$ cat src/rtl/uart_pkg.sv
// Shared UART definitions: FSM state encoding, parity type codes and the
// default word width. The RX parity checker imports the same package so
// both ends of the link agree on what "even" and "odd" mean.
package uart_pkg;

  typedef enum logic [2:0] {
    IDLE   = 3'd0,
    START  = 3'd1,
    DATA   = 3'd2,
    PARITY = 3'd3,
    STOP   = 3'd4
  } state_e;

  localparam logic PAR_EVEN = 1'b0;
  localparam logic PAR_ODD  = 1'b1;

  localparam int DEFAULT_DATA_WIDTH = 8;

endpackage

$ cat src/rtl/parity_calc.sv
// Combinational parity generator. Even parity is the XOR of the word,
// odd parity its inverse, matching the rule the receiver checks.
module parity_calc
  import uart_pkg::*;
#(
  parameter int DATA_WIDTH = DEFAULT_DATA_WIDTH
) (
  input  logic [DATA_WIDTH-1:0] data_i,
  input  logic                  par_typ_i,
  output logic                  par_o
);

  assign par_o = (par_typ_i == PAR_ODD) ? ~(^data_i) : (^data_i);

endmodule

$ cat src/rtl/uart_tx.sv
// UART transmitter: latches a parallel word on Data_Valid and shifts it out
// LSB-first as start, data, optional parity and stop bit(s), each held for
// CLKS_PER_BIT clocks. TX_OUT and busy are registered.
// Build option: define UART_TX_STOP2_EN for two stop bits per frame.
module uart_tx
  import uart_pkg::*;
#(
  parameter int DATA_WIDTH   = DEFAULT_DATA_WIDTH,
  parameter int CLKS_PER_BIT = 1
) (
  input  logic                  clk,
  input  logic                  rst,
  input  logic [DATA_WIDTH-1:0] P_DATA,
  input  logic                  Data_Valid,
  input  logic                  PAR_EN,
  input  logic                  PAR_TYP,
  output logic                  TX_OUT,
  output logic                  busy
);

`ifdef UART_TX_STOP2_EN
  localparam int STOP_BITS = 2;
`else
  localparam int STOP_BITS = 1;
`endif

  localparam int CW = (CLKS_PER_BIT > 1) ? $clog2(CLKS_PER_BIT) : 1;
  localparam int BW = (DATA_WIDTH > 2) ? $clog2(DATA_WIDTH) : 1;

  localparam logic [CW-1:0] CYC_LAST  = CW'(CLKS_PER_BIT - 1);
  localparam logic [BW-1:0] BIT_LAST  = BW'(DATA_WIDTH - 1);
  localparam logic [BW-1:0] STOP_LAST = BW'(STOP_BITS - 1);

  state_e                  state_q;
  logic [CW-1:0]           cyc_q;
  logic [BW-1:0]           bit_q;
  logic [DATA_WIDTH-1:0]   shadow_q;
  logic                    par_en_q;
  logic                    par_typ_q;
  logic                    tx_q;
  logic                    busy_q;

  logic                    cyc_last;
  logic [BW-1:0]           bit_nxt;
  logic                    par_bit;

  assign cyc_last = (cyc_q == CYC_LAST);
  assign bit_nxt  = bit_q + 1'b1;
  assign TX_OUT   = tx_q;
  assign busy     = busy_q;

  // Parity is taken from the latched word and type, never the live inputs.
  parity_calc #(.DATA_WIDTH(DATA_WIDTH)) u_parity (
    .data_i    (shadow_q),
    .par_typ_i (par_typ_q),
    .par_o     (par_bit)
  );

  // Frame FSM: bit/cycle counters, shadow capture and registered line/busy.
  always_ff @(posedge clk or posedge rst) begin
    if (rst) begin
      state_q   <= IDLE;
      cyc_q     <= '0;
      bit_q     <= '0;
      shadow_q  <= '0;
      par_en_q  <= 1'b0;
      par_typ_q <= 1'b0;
      tx_q      <= 1'b1;
      busy_q    <= 1'b0;
    end else begin
      case (state_q)
        IDLE: begin
          tx_q   <= 1'b1;
          busy_q <= 1'b0;
          if (Data_Valid) begin
            shadow_q  <= P_DATA;
            par_en_q  <= PAR_EN;
            par_typ_q <= PAR_TYP;
            state_q   <= START;
            tx_q      <= 1'b0;
            busy_q    <= 1'b1;
            cyc_q     <= '0;
            bit_q     <= '0;
          end
        end
        START: begin
          if (cyc_last) begin
            cyc_q   <= '0;
            bit_q   <= '0;
            state_q <= DATA;
            tx_q    <= shadow_q[0];
          end else begin
            cyc_q <= cyc_q + 1'b1;
          end
        end
        DATA: begin
          if (cyc_last) begin
            cyc_q <= '0;
            if (bit_q == BIT_LAST) begin
              bit_q <= '0;
              if (par_en_q) begin
                state_q <= PARITY;
                tx_q    <= par_bit;
              end else begin
                state_q <= STOP;
                tx_q    <= 1'b1;
              end
            end else begin
              bit_q <= bit_nxt;
              tx_q  <= shadow_q[bit_nxt];
            end
          end else begin
            cyc_q <= cyc_q + 1'b1;
          end
        end
        PARITY: begin
          if (cyc_last) begin
            cyc_q   <= '0;
            bit_q   <= '0;
            state_q <= STOP;
            tx_q    <= 1'b1;
          end else begin
            cyc_q <= cyc_q + 1'b1;
          end
        end
        STOP: begin
          if (cyc_last) begin
            cyc_q <= '0;
            if (bit_q == STOP_LAST) begin
              bit_q <= '0;
              // Last stop cycle doubles as the back-to-back acceptance window.
              if (Data_Valid) begin
                shadow_q  <= P_DATA;
                par_en_q  <= PAR_EN;
                par_typ_q <= PAR_TYP;
                state_q   <= START;
                tx_q      <= 1'b0;
                busy_q    <= 1'b1;
              end else begin
                state_q <= IDLE;
                tx_q    <= 1'b1;
                busy_q  <= 1'b0;
              end
            end else begin
              bit_q <= bit_nxt;
            end
          end else begin
            cyc_q <= cyc_q + 1'b1;
          end
        end
        default: begin
          state_q <= IDLE;
          cyc_q   <= '0;
          bit_q   <= '0;
          tx_q    <= 1'b1;
          busy_q  <= 1'b0;
        end
      endcase
    end
  end

endmodule

$ cat config.mk
export PLATFORM = ihp-sg13g2
export DESIGN_NAME = uart_tx
export DESIGN_NICKNAME = d
export VERILOG_FILES = /design/src/rtl/uart_pkg.sv /design/src/rtl/parity_calc.sv /design/src/rtl/uart_tx.sv
export SDC_FILE = /design/constraint.sdc
export NUM_CORES = 1
export LEC_CHECK = 0
export BUFFER_PORTS_ARGS = -buffer_cell sg13g2_buf_4
export CELL_PAD_IN_SITES_DETAIL_PLACEMENT = 1
export CELL_PAD_IN_SITES_GLOBAL_PLACEMENT = 1
export CORE_MARGIN = 25
export CORE_UTILIZATION = 46
export DETAILED_ROUTE_END_ITERATION = 12
export PLACE_DENSITY = 0.9
export SYNTH_ARGS = -nofsm -noshare
export SYNTH_HDL_FRONTEND = slang
export SYNTH_SLANG_ARGS = --single-unit
$ cat constraint.sdc
create_clock -name clk -period 1.4 [get_ports clk]
set_input_delay 0.14 -clock clk [delete_from_list [all_inputs] [get_ports clk]]
set_output_delay 0.14 -clock clk [all_outputs]
set_load 0.02 [all_outputs]
==> out/results.ini, run 1 <==
[status]
outcome = complete, no violations

[min_path]
worst_hold_path.num_cells = 3
hold_class = in2reg

[clocking]
cts_setup_buffers = 0
root_buffer = buf_2
clock-sinks = 18
cts-htree-levels = 2
hold_buffers = 0
clk_pin_slew_ns = 0.06
cts.repair.resized = 0
clock_latency_ns = 0.20
clockBufferDepth = 2
cts_buffers = 5
cts_tree = built

[global_routing]
track_usage_pct = 4.31
grt_max_degree = 9
grt_pass1_vias = 958
gr-total-overflow = 0
grt_pass1_wl_mm = 5.98
antenna_found_initial = 0

[yosys]
ys_seq_area_share_pct = 45.2
syn_nets = 128
synth.distinct_cells = 29
synth_area_leader_cell = dfrbpq_1
yosys-top-cells-area = dfrbpq_1 (45%), mux2_1 (5.6%), o21ai_1 (5.6%)
syn_area_um2 = 1950
synth_seq_cells = 18
synth_top_cell_area_share_pct = 45.2
avgSynthCellArea_um2 = 17.0
postSynthCellCount = 115
synth_top_flop_cell = dfrbpq_1
yosys_warnings = 1

[power]
p_leak_nw = 106
p_per_area_nw_per_um2 = 1010
fin_total_pwr_mw = 2.19
ir_drop_v = 0.00955

[cells_and_area]
fin_cells = 139
area_delta_synth_final_pct = 10.9
fin_area_um2 = 2160
antennaDiodeCount = 0
drive_gt1_share_pct = 18.7
fillers = 263
fin_nets = 152

[drt]
drtAntennaViolNets = 0
routed_wl_mm = 3.59
vias = 871
wl_per_cell_um = 25.8
drtIter0Drc = 63
dr.pass1.iters = 4
vias_per_cell = 6.27
drc = 0

[floorplan]
die_h_um = 115
pin_count = 15
rows = 16
die_w_um = 115
start_util_pct = 50.2
core_area_um2 = 3890
tap_cells = 0
die_area_um2 = 13300

[placed_design]
dp_hpwl_mm = 2.93
port-buffer-count = 14
gp_routability_congestion = 0.443
post-place-cells = 132
dpl-instance-area_um2 = 2110

[setup_path]
endpoint_kind = flip-flop
timing_worst_setup_path_type = reg2reg
start_kind = flip-flop
cpPeakStageDelay_ns = 0.24
cp_num_buf_inv = 1
slowest_stage = dfrbpq_1
critPathRequiredTime_ns = 1.49
cp_cell_sequence = or3_2, nand2_2, and2_2, buf_2, mux2_1
arrival_ns = 1.26
critPathTopFamily = simple AND/OR/NAND/NOR gates
critPathMaxFanout = 7
rr_worst_depth = 5
cp_num_cells = 5

[timing]
timing.final.crit_share_pct = 83.5
drv_fanout = 0
skew_ns = 0.00617
max_freq_ghz = 0.855
worst_pin_slew_ns = 0.221
slew_headroom_pct = 91.2
period_needed_ns = 1.17
finalHoldViolations = 0
slew_violations = 0
grt_setup_unrepaired = false
setup_violations = 0
setup-tns-final_ns = 0

[job]
cap_violations = 0

[power by group]
| part | internal (mW) | total [mW] | switching (mW) |
|---|---|---|---|
| Sequential | 1.01 | 1.15 | 0.135 |
| Combinational | 0.431 | 0.846 | 0.414 |
| Clock | 0.0753 | 0.194 | 0.119 |
| Total | 1.52 | 2.19 | 0.669 |
[kinds of logic (layout without fill, tap and decap cells)]
logic type             count (synthesis)  in the layout  share of synthesized area [%]
multiplexers                           8              8                           7.62
AO/OA/AOI/OAI                         22             22                           11.1
AND/OR/NAND/NOR                       43             43                           20.5
buffers and inverters                 14             38                           8.18
flip-flops                            18             18                           45.2
XOR/XNOR                              10             10                           7.44
[layout make-up]
cell class	count	area, µm²	area share [%]
clock buffers	5	45.4	2.10
clock inverters	2	10.9	0.503
inverters	7	38.1	1.76
multi-input cells	83	911	42.1
flip-flops and latches	18	882	40.7
repair buffers	24	278	12.8
[through the flow]
step | setup slack, ns | hold WS (ns) | util [%]
5_1_grt | 0.156 | 0.0897 | 55.6
6_report | 0.231 | 0.104 | 55.6
3_5_place_dp | 0.240 | 0.317 | 54.2
4_1_cts | 0.230 | 0.0991 | 55.6
3_3_place_gp | 0.280 | 0.299 | 54.2
2_1_floorplan | 0.404 | 0.236 | -
[worst min-delay path, cell delays in order]
cell and delay [ns]:
buf_4 0.06, nand2_1 0.03, o21ai_1 0.04
[Yosys cell counts (2+ instances only)]
cell type and number:
dfrbpq_1 18, o21ai_1 12, nor2_1 8, inv_1 7, xnor2_1 7, mux2_1 6, nand2_1 6, nand2b_1 6
a21oi_1 4, a22oi_1 4, buf_8 4, nand3_1 4, buf_2 3, nor2b_1 3, nor3_1 3, xor2_1 3
mux2_2 2, nand3b_1 2, nor4_1 2, or2_1 2
[sequential cells by signal, indices dropped and copies added (netlist names)]
name	cells
TX_OUT	1
bit_q	3
busy	1
par_en_q	1
par_typ_q	1
shadow_q	8
state_q	3
[path summary, 6_finish.rpt]
check / slack [ns] / to / startpoint
worst max-delay path: 0.23 / shadow_q[0]$_DFFE_PP0P_ / bit_q[0]$_DFFE_PP0P_
worst min register to register: 0.35 / shadow_q[3]$_DFFE_PP0P_ / shadow_q[3]$_DFFE_PP0P_
worst max register to register: 0.23 / shadow_q[0]$_DFFE_PP0P_ / bit_q[0]$_DFFE_PP0P_
max in group asynchronous: 0.84 / shadow_q[2]$_DFFE_PP0P_ / rst
min in group asynchronous: 0.27 / shadow_q[0]$_DFFE_PP0P_ / rst
worst min-delay path: 0.10 / par_en_q$_DFFE_PP0P_ / PAR_EN
[routing by layer]
layer   part of all wire (%)  track usage, %  wire length [µm]  vias up
Metal5                  0.17               0                 6        -
Metal4                   3.0           0.220               107        4
Metal3                    40            6.22              1450       26
Metal2                    56            11.5              2020      387
Metal1                     -               -                 -      454
[cells in the final DEF (no fill, tap or decap)]
master	instances
nor2b_1	3
nand2_1	6
o21ai_1	12
nand2_2	1
or4_1	1
nand3b_1	2
nor3_1	3
a21oi_1	4
nand2b_1	6
a21o_1	1
a22oi_1	4
mux2_2	2
nor4_1	2
buf_1	9
or2_1	2
or3_2	1
mux2_1	6
xnor2_1	7
buf_2	6
inv_1	9
and4_2	1
and2_1	1
nor2_1	8
and2_2	1
buf_4	14
and3_1	1
dfrbpq_1	18
xor2_1	3
nand3_1	4
a221oi_1	1
Power figures use the tool's default switching activity.
==> inputs of run 2 (changes only) <==
==> constraint.sdc (replaced) <==
create_clock -name clk -period 1.1 [get_ports clk]
set_input_delay 0.11 -clock clk [delete_from_list [all_inputs] [get_ports clk]]
set_output_delay 0.11 -clock clk [all_outputs]
set_load 0.02 [all_outputs]
==> run 2 against run 1 <==
  * Routed wire length rose by 4.4%
  * Total power rose by 31%
  * Worst setup slack got worse by 0.17 ns
  * Sequential power rose by 26%
  * Critical endpoint is now par_typ_q$_DFFE_PP0P_
  * Critical path type unchanged
==> out/results.ini, run 2 (synthesized netlist as in run 1, its figures left out) <==
[drt]
drtIter0Drc = 78
drc = 0
drtAntennaViolNets = 0
dr.pass1.iters = 4
wl_metal2_mm = 2.17
wl_per_cell_um = 25.5
routed_wl_mm = 3.75
wl_metal3_mm = 1.52
vias_per_cell = 5.95
wl_metal4_um = 53
vias = 874

[setup_path]
timing_worst_setup_path_type = reg2reg
reg2reg_setup_slack_ns = 0.06
slowest_stage = or3_2
endpoint_kind = flip-flop
cp_cell_sequence = or3_2, nand2_2, and2_2, buf_1, mux2_2
arrival_ns = 1.12
cpPeakStageDelay_ns = 0.22
critPathRequiredTime_ns = 1.18
start_kind = flip-flop
critPathMaxFanout = 5

[status]
outcome = complete, no violations

[timing]
period_needed_ns = 1.04
skew_ns = 0.00759
slew_violations = 0
fin_ws_ns = 0.0591
worst_pin_slew_ns = 0.189
slew_headroom_pct = 92.5
setup_violations = 0
max_freq_ghz = 0.961
timing.final.crit_share_pct = 94.6
finalHoldViolations = 0
grt_setup_unrepaired = true
drv_fanout = 0

[global_routing]
track_usage_pct = 4.39
antenna_found_initial = 0
grt_pass1_vias = 927
grt_pass1_wl_mm = 6.08
gr-total-overflow = 0
grt_max_degree = 9

[placed_design]
gp_routability_congestion = 0.458
port-buffer-count = 14
pre_cts_ws_ns = 0.00818
dpl-instance-area_um2 = 2150
dp_hpwl_mm = 2.98

[floorplan]
die_area_um2 = 13300
start_util_pct = 50.2
die_h_um = 115
tap_cells = 0
rows = 16
pin_count = 15
core_area_um2 = 3890
die_w_um = 115

[power]
p_per_area_nw_per_um2 = 1270
p_leak_nw = 97.5
ir_drop_v = 0.0170

[clocking]
cts-htree-levels = 2
clockBufferDepth = 2
clock-sinks = 18
cts_tree = built
clock_latency_ns = 0.20
clk_pin_slew_ns = 0.06
hold_buffers = 0
cts_buffers = 5
root_buffer = buf_2

[cells_and_area]
largest_reg_flops = 8
area_delta_synth_final_pct = 15.7
multi_input_area_um2 = 925
fin_nets = 160
fin_util_pct = 58.1
fillers = 270
fin_area_um2 = 2260
antennaDiodeCount = 0
mostFrequentLayoutCells = dfrbpq_1 (18), buf_4 (16), o21ai_1 (12)
drive_gt1_share_pct = 23.8
regArea_um2 = 882
regMostFlops = shadow_q
layout_commonest_cell = dfrbpq_1
reg_top3 = shadow_q: 8 flops, bit_q: 3 flops, state_q: 3 flops

[min_path]
hold_class = in2reg

[job]
cap_violations = 0

## run 2: cell count changes in the layout (fill, tap and decap cells not counted), sizes merged
cell  before  now
buf       29   37
## run 2: metal layers
layer   global-route usage (%)  vias to the layer above  part of all wire [%]
Metal5                       0                        -                     0
Metal4                       0                        0                   1.4
Metal3                    6.61                       13                    41
Metal2                    11.5                      390                    58
Metal1                       -                      471                     -
## run 2: worst max-delay path: cells and delay by family (launching register included)
family	cells	cell delay (ns)
buffers and inverters	1	0.10
DFF	1	0.21
muxes	1	0.18
and+or+nand+nor	3	0.42
## run 2: cell type report
cell class,instances,share of cell area [%]
multi-input cells,83,41.0
flip-flops and latches,18,39.0
repair buffers,32,15.8
clock buffers,5,2.01
inverters,7,1.69
clock inverters,2,0.482
## run 2: report_power, final
group	total (mW)	switching (mW)	internal (mW)
clock	0.245	0.149	0.0958
combinational	1.17	0.575	0.598
sequential	1.45	0.156	1.29
## run 2: metrics by stage
stage | power (mW) | setup TNS (ns) | hold WS [ns] | std cells
after floorplan | 2.34 | 0 | 0.206 | 115
after global placement | 2.52 | 0 | 0.271 | 136
after detailed placement | 2.59 | 0 | 0.289 | 136
after CTS | 2.84 | 0 | 0.0723 | 143
after global routing | 3.04 | -0.0267 | 0.0567 | 147
final | 2.86 | 0 | 0.0746 | 147
## run 2: worst paths after layout
| kind | from | to | cells after the start |
|---|---|---|---|
| worst max-delay path | bit_q[1]$_DFFE_PP0P_ | par_typ_q$_DFFE_PP0P_ | 5 |
| worst min-delay path | PAR_EN | par_en_q$_DFFE_PP0P_ | 3 |
| worst max register to register | bit_q[1]$_DFFE_PP0P_ | par_typ_q$_DFFE_PP0P_ | 5 |
| worst min register to register | state_q[2]$_DFFE_PP0P_ | busy$_DFFE_PP0P_ | 1 |
| max in group asynchronous | rst | busy$_DFFE_PP0P_ | 3 |
| min in group asynchronous | rst | par_en_q$_DFFE_PP0P_ | 2 |
## run 2: what timing repair did
item                       in CTS  in global routing
pin swaps                       0                  2
setup endpoints to repair       1                  8
gates resized for setup         1                  6
setup buffers                   0                  4
hold endpoints to repair        0                  0
==> inputs of run 3 (changes only) <==
--- a/config.mk
+++ b/config.mk
@@ -12,6 +12,7 @@
 export CORE_UTILIZATION = 46
 export DETAILED_ROUTE_END_ITERATION = 12
 export PLACE_DENSITY = 0.9
+export SETUP_SLACK_MARGIN = 0.4
 export SYNTH_ARGS = -nofsm -noshare
 export SYNTH_HDL_FRONTEND = slang
 export SYNTH_SLANG_ARGS = --single-unit
==> run 3 against run 2 <==
  * Routed wire length up 45%
  * Register-to-register slack about the same
  * Flip-flop and latch count unchanged
  * Final area up 14%
  * First-iteration DRC count up 81%
  * Clock-buffer cell count unchanged
  * Via count up 28%
  * Sequential power up 4%
  * Final cell count up 13%
  * Largest cell class unchanged
==> out/results.ini, run 3 (synthesized netlist as in run 1, its figures left out) <==
[floorplan]
rows = 16
die_h_um = 115
die_area_um2 = 13300
tap_cells = 0
pin_count = 15
core_area_um2 = 3890
die_w_um = 115
start_util_pct = 50.2

[cells_and_area]
regMostFlops = shadow_q
area_delta_synth_final_pct = 31.8
fin_cells = 166
fin_area_um2 = 2570
mostFrequentLayoutCells = buf_1 (24), buf_4 (15), o21ai_1 (12)
antennaDiodeCount = 0
reg_top3 = shadow_q: 8 flops, bit_q: 3 flops, state_q: 3 flops
drive_gt1_share_pct = 35.5
fin_nets = 179
largest_reg_flops = 8
layout_commonest_cell = buf_1

[global_routing]
antenna_found_initial = 0
track_usage_pct = 5.32
grt_max_degree = 9
grt_pass1_vias = 1022
gr-total-overflow = 0
grt_pass1_wl_mm = 7.29

[status]
outcome = complete, no violations

[placed_design]
post-place-cells = 134
dpl-instance-area_um2 = 2150
dp_hpwl_mm = 2.98
pre_cts_ws_ns = 0.0658
gp_routability_congestion = 0.443
port-buffer-count = 14

[timing]
skew_ns = 0.00951
slew_headroom_pct = 89.9
setup-tns-final_ns = 0
max_freq_ghz = 0.957
drv_fanout = 0
period_needed_ns = 1.04
finalHoldViolations = 0
fin_ws_ns = 0.0555
timing.final.crit_share_pct = 95.0
setup_violations = 0
slew_violations = 0
worst_pin_slew_ns = 0.254
grt_setup_unrepaired = true

[drt]
wl_metal3_mm = 2.07
routed_wl_mm = 5.43
vias = 1123
wl_per_cell_um = 32.7
top_layer = Metal5
wl_metal4_um = 401
wl_metal2_mm = 2.95
vias_per_cell = 6.77
drtIter0Drc = 141
dr.pass1.iters = 4
drc = 0
drtAntennaViolNets = 0

[setup_path]
timing_worst_setup_path_type = reg2reg
endpoint_kind = flip-flop
r2r_start = bit_q[0]$_DFFE_PP0P_
crit_path_start = bit_q[0]$_DFFE_PP0P_
arrival_ns = 1.12
critPathRequiredTime_ns = 1.18
critPathMaxFanout = 7
start_kind = flip-flop

[power]
p_leak_nw = 81.0
fin_total_pwr_mw = 3.33
ir_drop_v = 0.00793
p_per_area_nw_per_um2 = 1290

[clocking]
cts-htree-levels = 2
cts_tree = built
root_buffer = buf_2
cts_buffers = 5
clock-sinks = 18
hold_buffers = 0
clockBufferDepth = 2
clk_pin_slew_ns = 0.06
clock_latency_ns = 0.20

[min_path]
hold_class = in2reg
hold_start = P_DATA[7]

[job]
cap_violations = 0

## run 3: path summary, 6_finish.rpt
path / depth (start not counted) / slack [ns] / endpoint
max: 6 / 0.06 / TX_OUT$_DFFE_PP1P_
min: 3 / 0.07 / shadow_q[7]$_DFFE_PP0P_
max reg2reg: 6 / 0.06 / TX_OUT$_DFFE_PP1P_
min reg2reg: 1 / 0.35 / shadow_q[3]$_DFFE_PP0P_
max in group asynchronous: 3 / 0.62 / TX_OUT$_DFFE_PP1P_
min in group asynchronous: 2 / 0.15 / par_en_q$_DFFE_PP0P_
## run 3: area by class of cell
cell class / count / area (µm²)
fillers: 262 / 1320
clock inverters: 2 / 10.9
clock buffers: 5 / 45.4
repair buffers: 51 / 602
multi-input cells: 83 / 976
inverters: 7 / 39.9
flip-flops and latches: 18 / 898
## run 3: repair_timing
item	in CTS	in global routing
endpoints found under the setup margin	18	18
setup buffers	13	12
pin swaps	14	14
resized for setup	24	16
## run 3: power breakdown
group | internal, mW | total (mW) | switching (mW)
registers | 1.31 | 1.51 | 0.194
logic | 0.825 | 1.57 | 0.745
clock network | 0.0960 | 0.253 | 0.157
## run 3: worst max-delay path: stages (launching register included)
cell and delay (ns):
dfrbpq_2 0.22, buf_8 0.09, nand3_1 0.13, nor2_2 0.14
nand2_1 0.11, or4_1 0.19, nand3b_1 0.06
## run 3: through the flow
| step | hold WS (ns) | utilization, % |
|---|---|---|
| 2_1_floorplan | 0.206 | - |
| 3_3_place_gp | 0.268 | 55.3 |
| 3_5_place_dp | 0.281 | 55.3 |
| 4_1_cts | 0.0684 | 61.7 |
| 5_1_grt | 0.0377 | 66.1 |
| 6_report | 0.0691 | 66.1 |
## run 3: routing by layer
metal   track usage [%]  vias up
Metal5                0        -
Metal4            0.441        2
Metal3             7.23       48
Metal2             14.5      566
Metal1                -      507
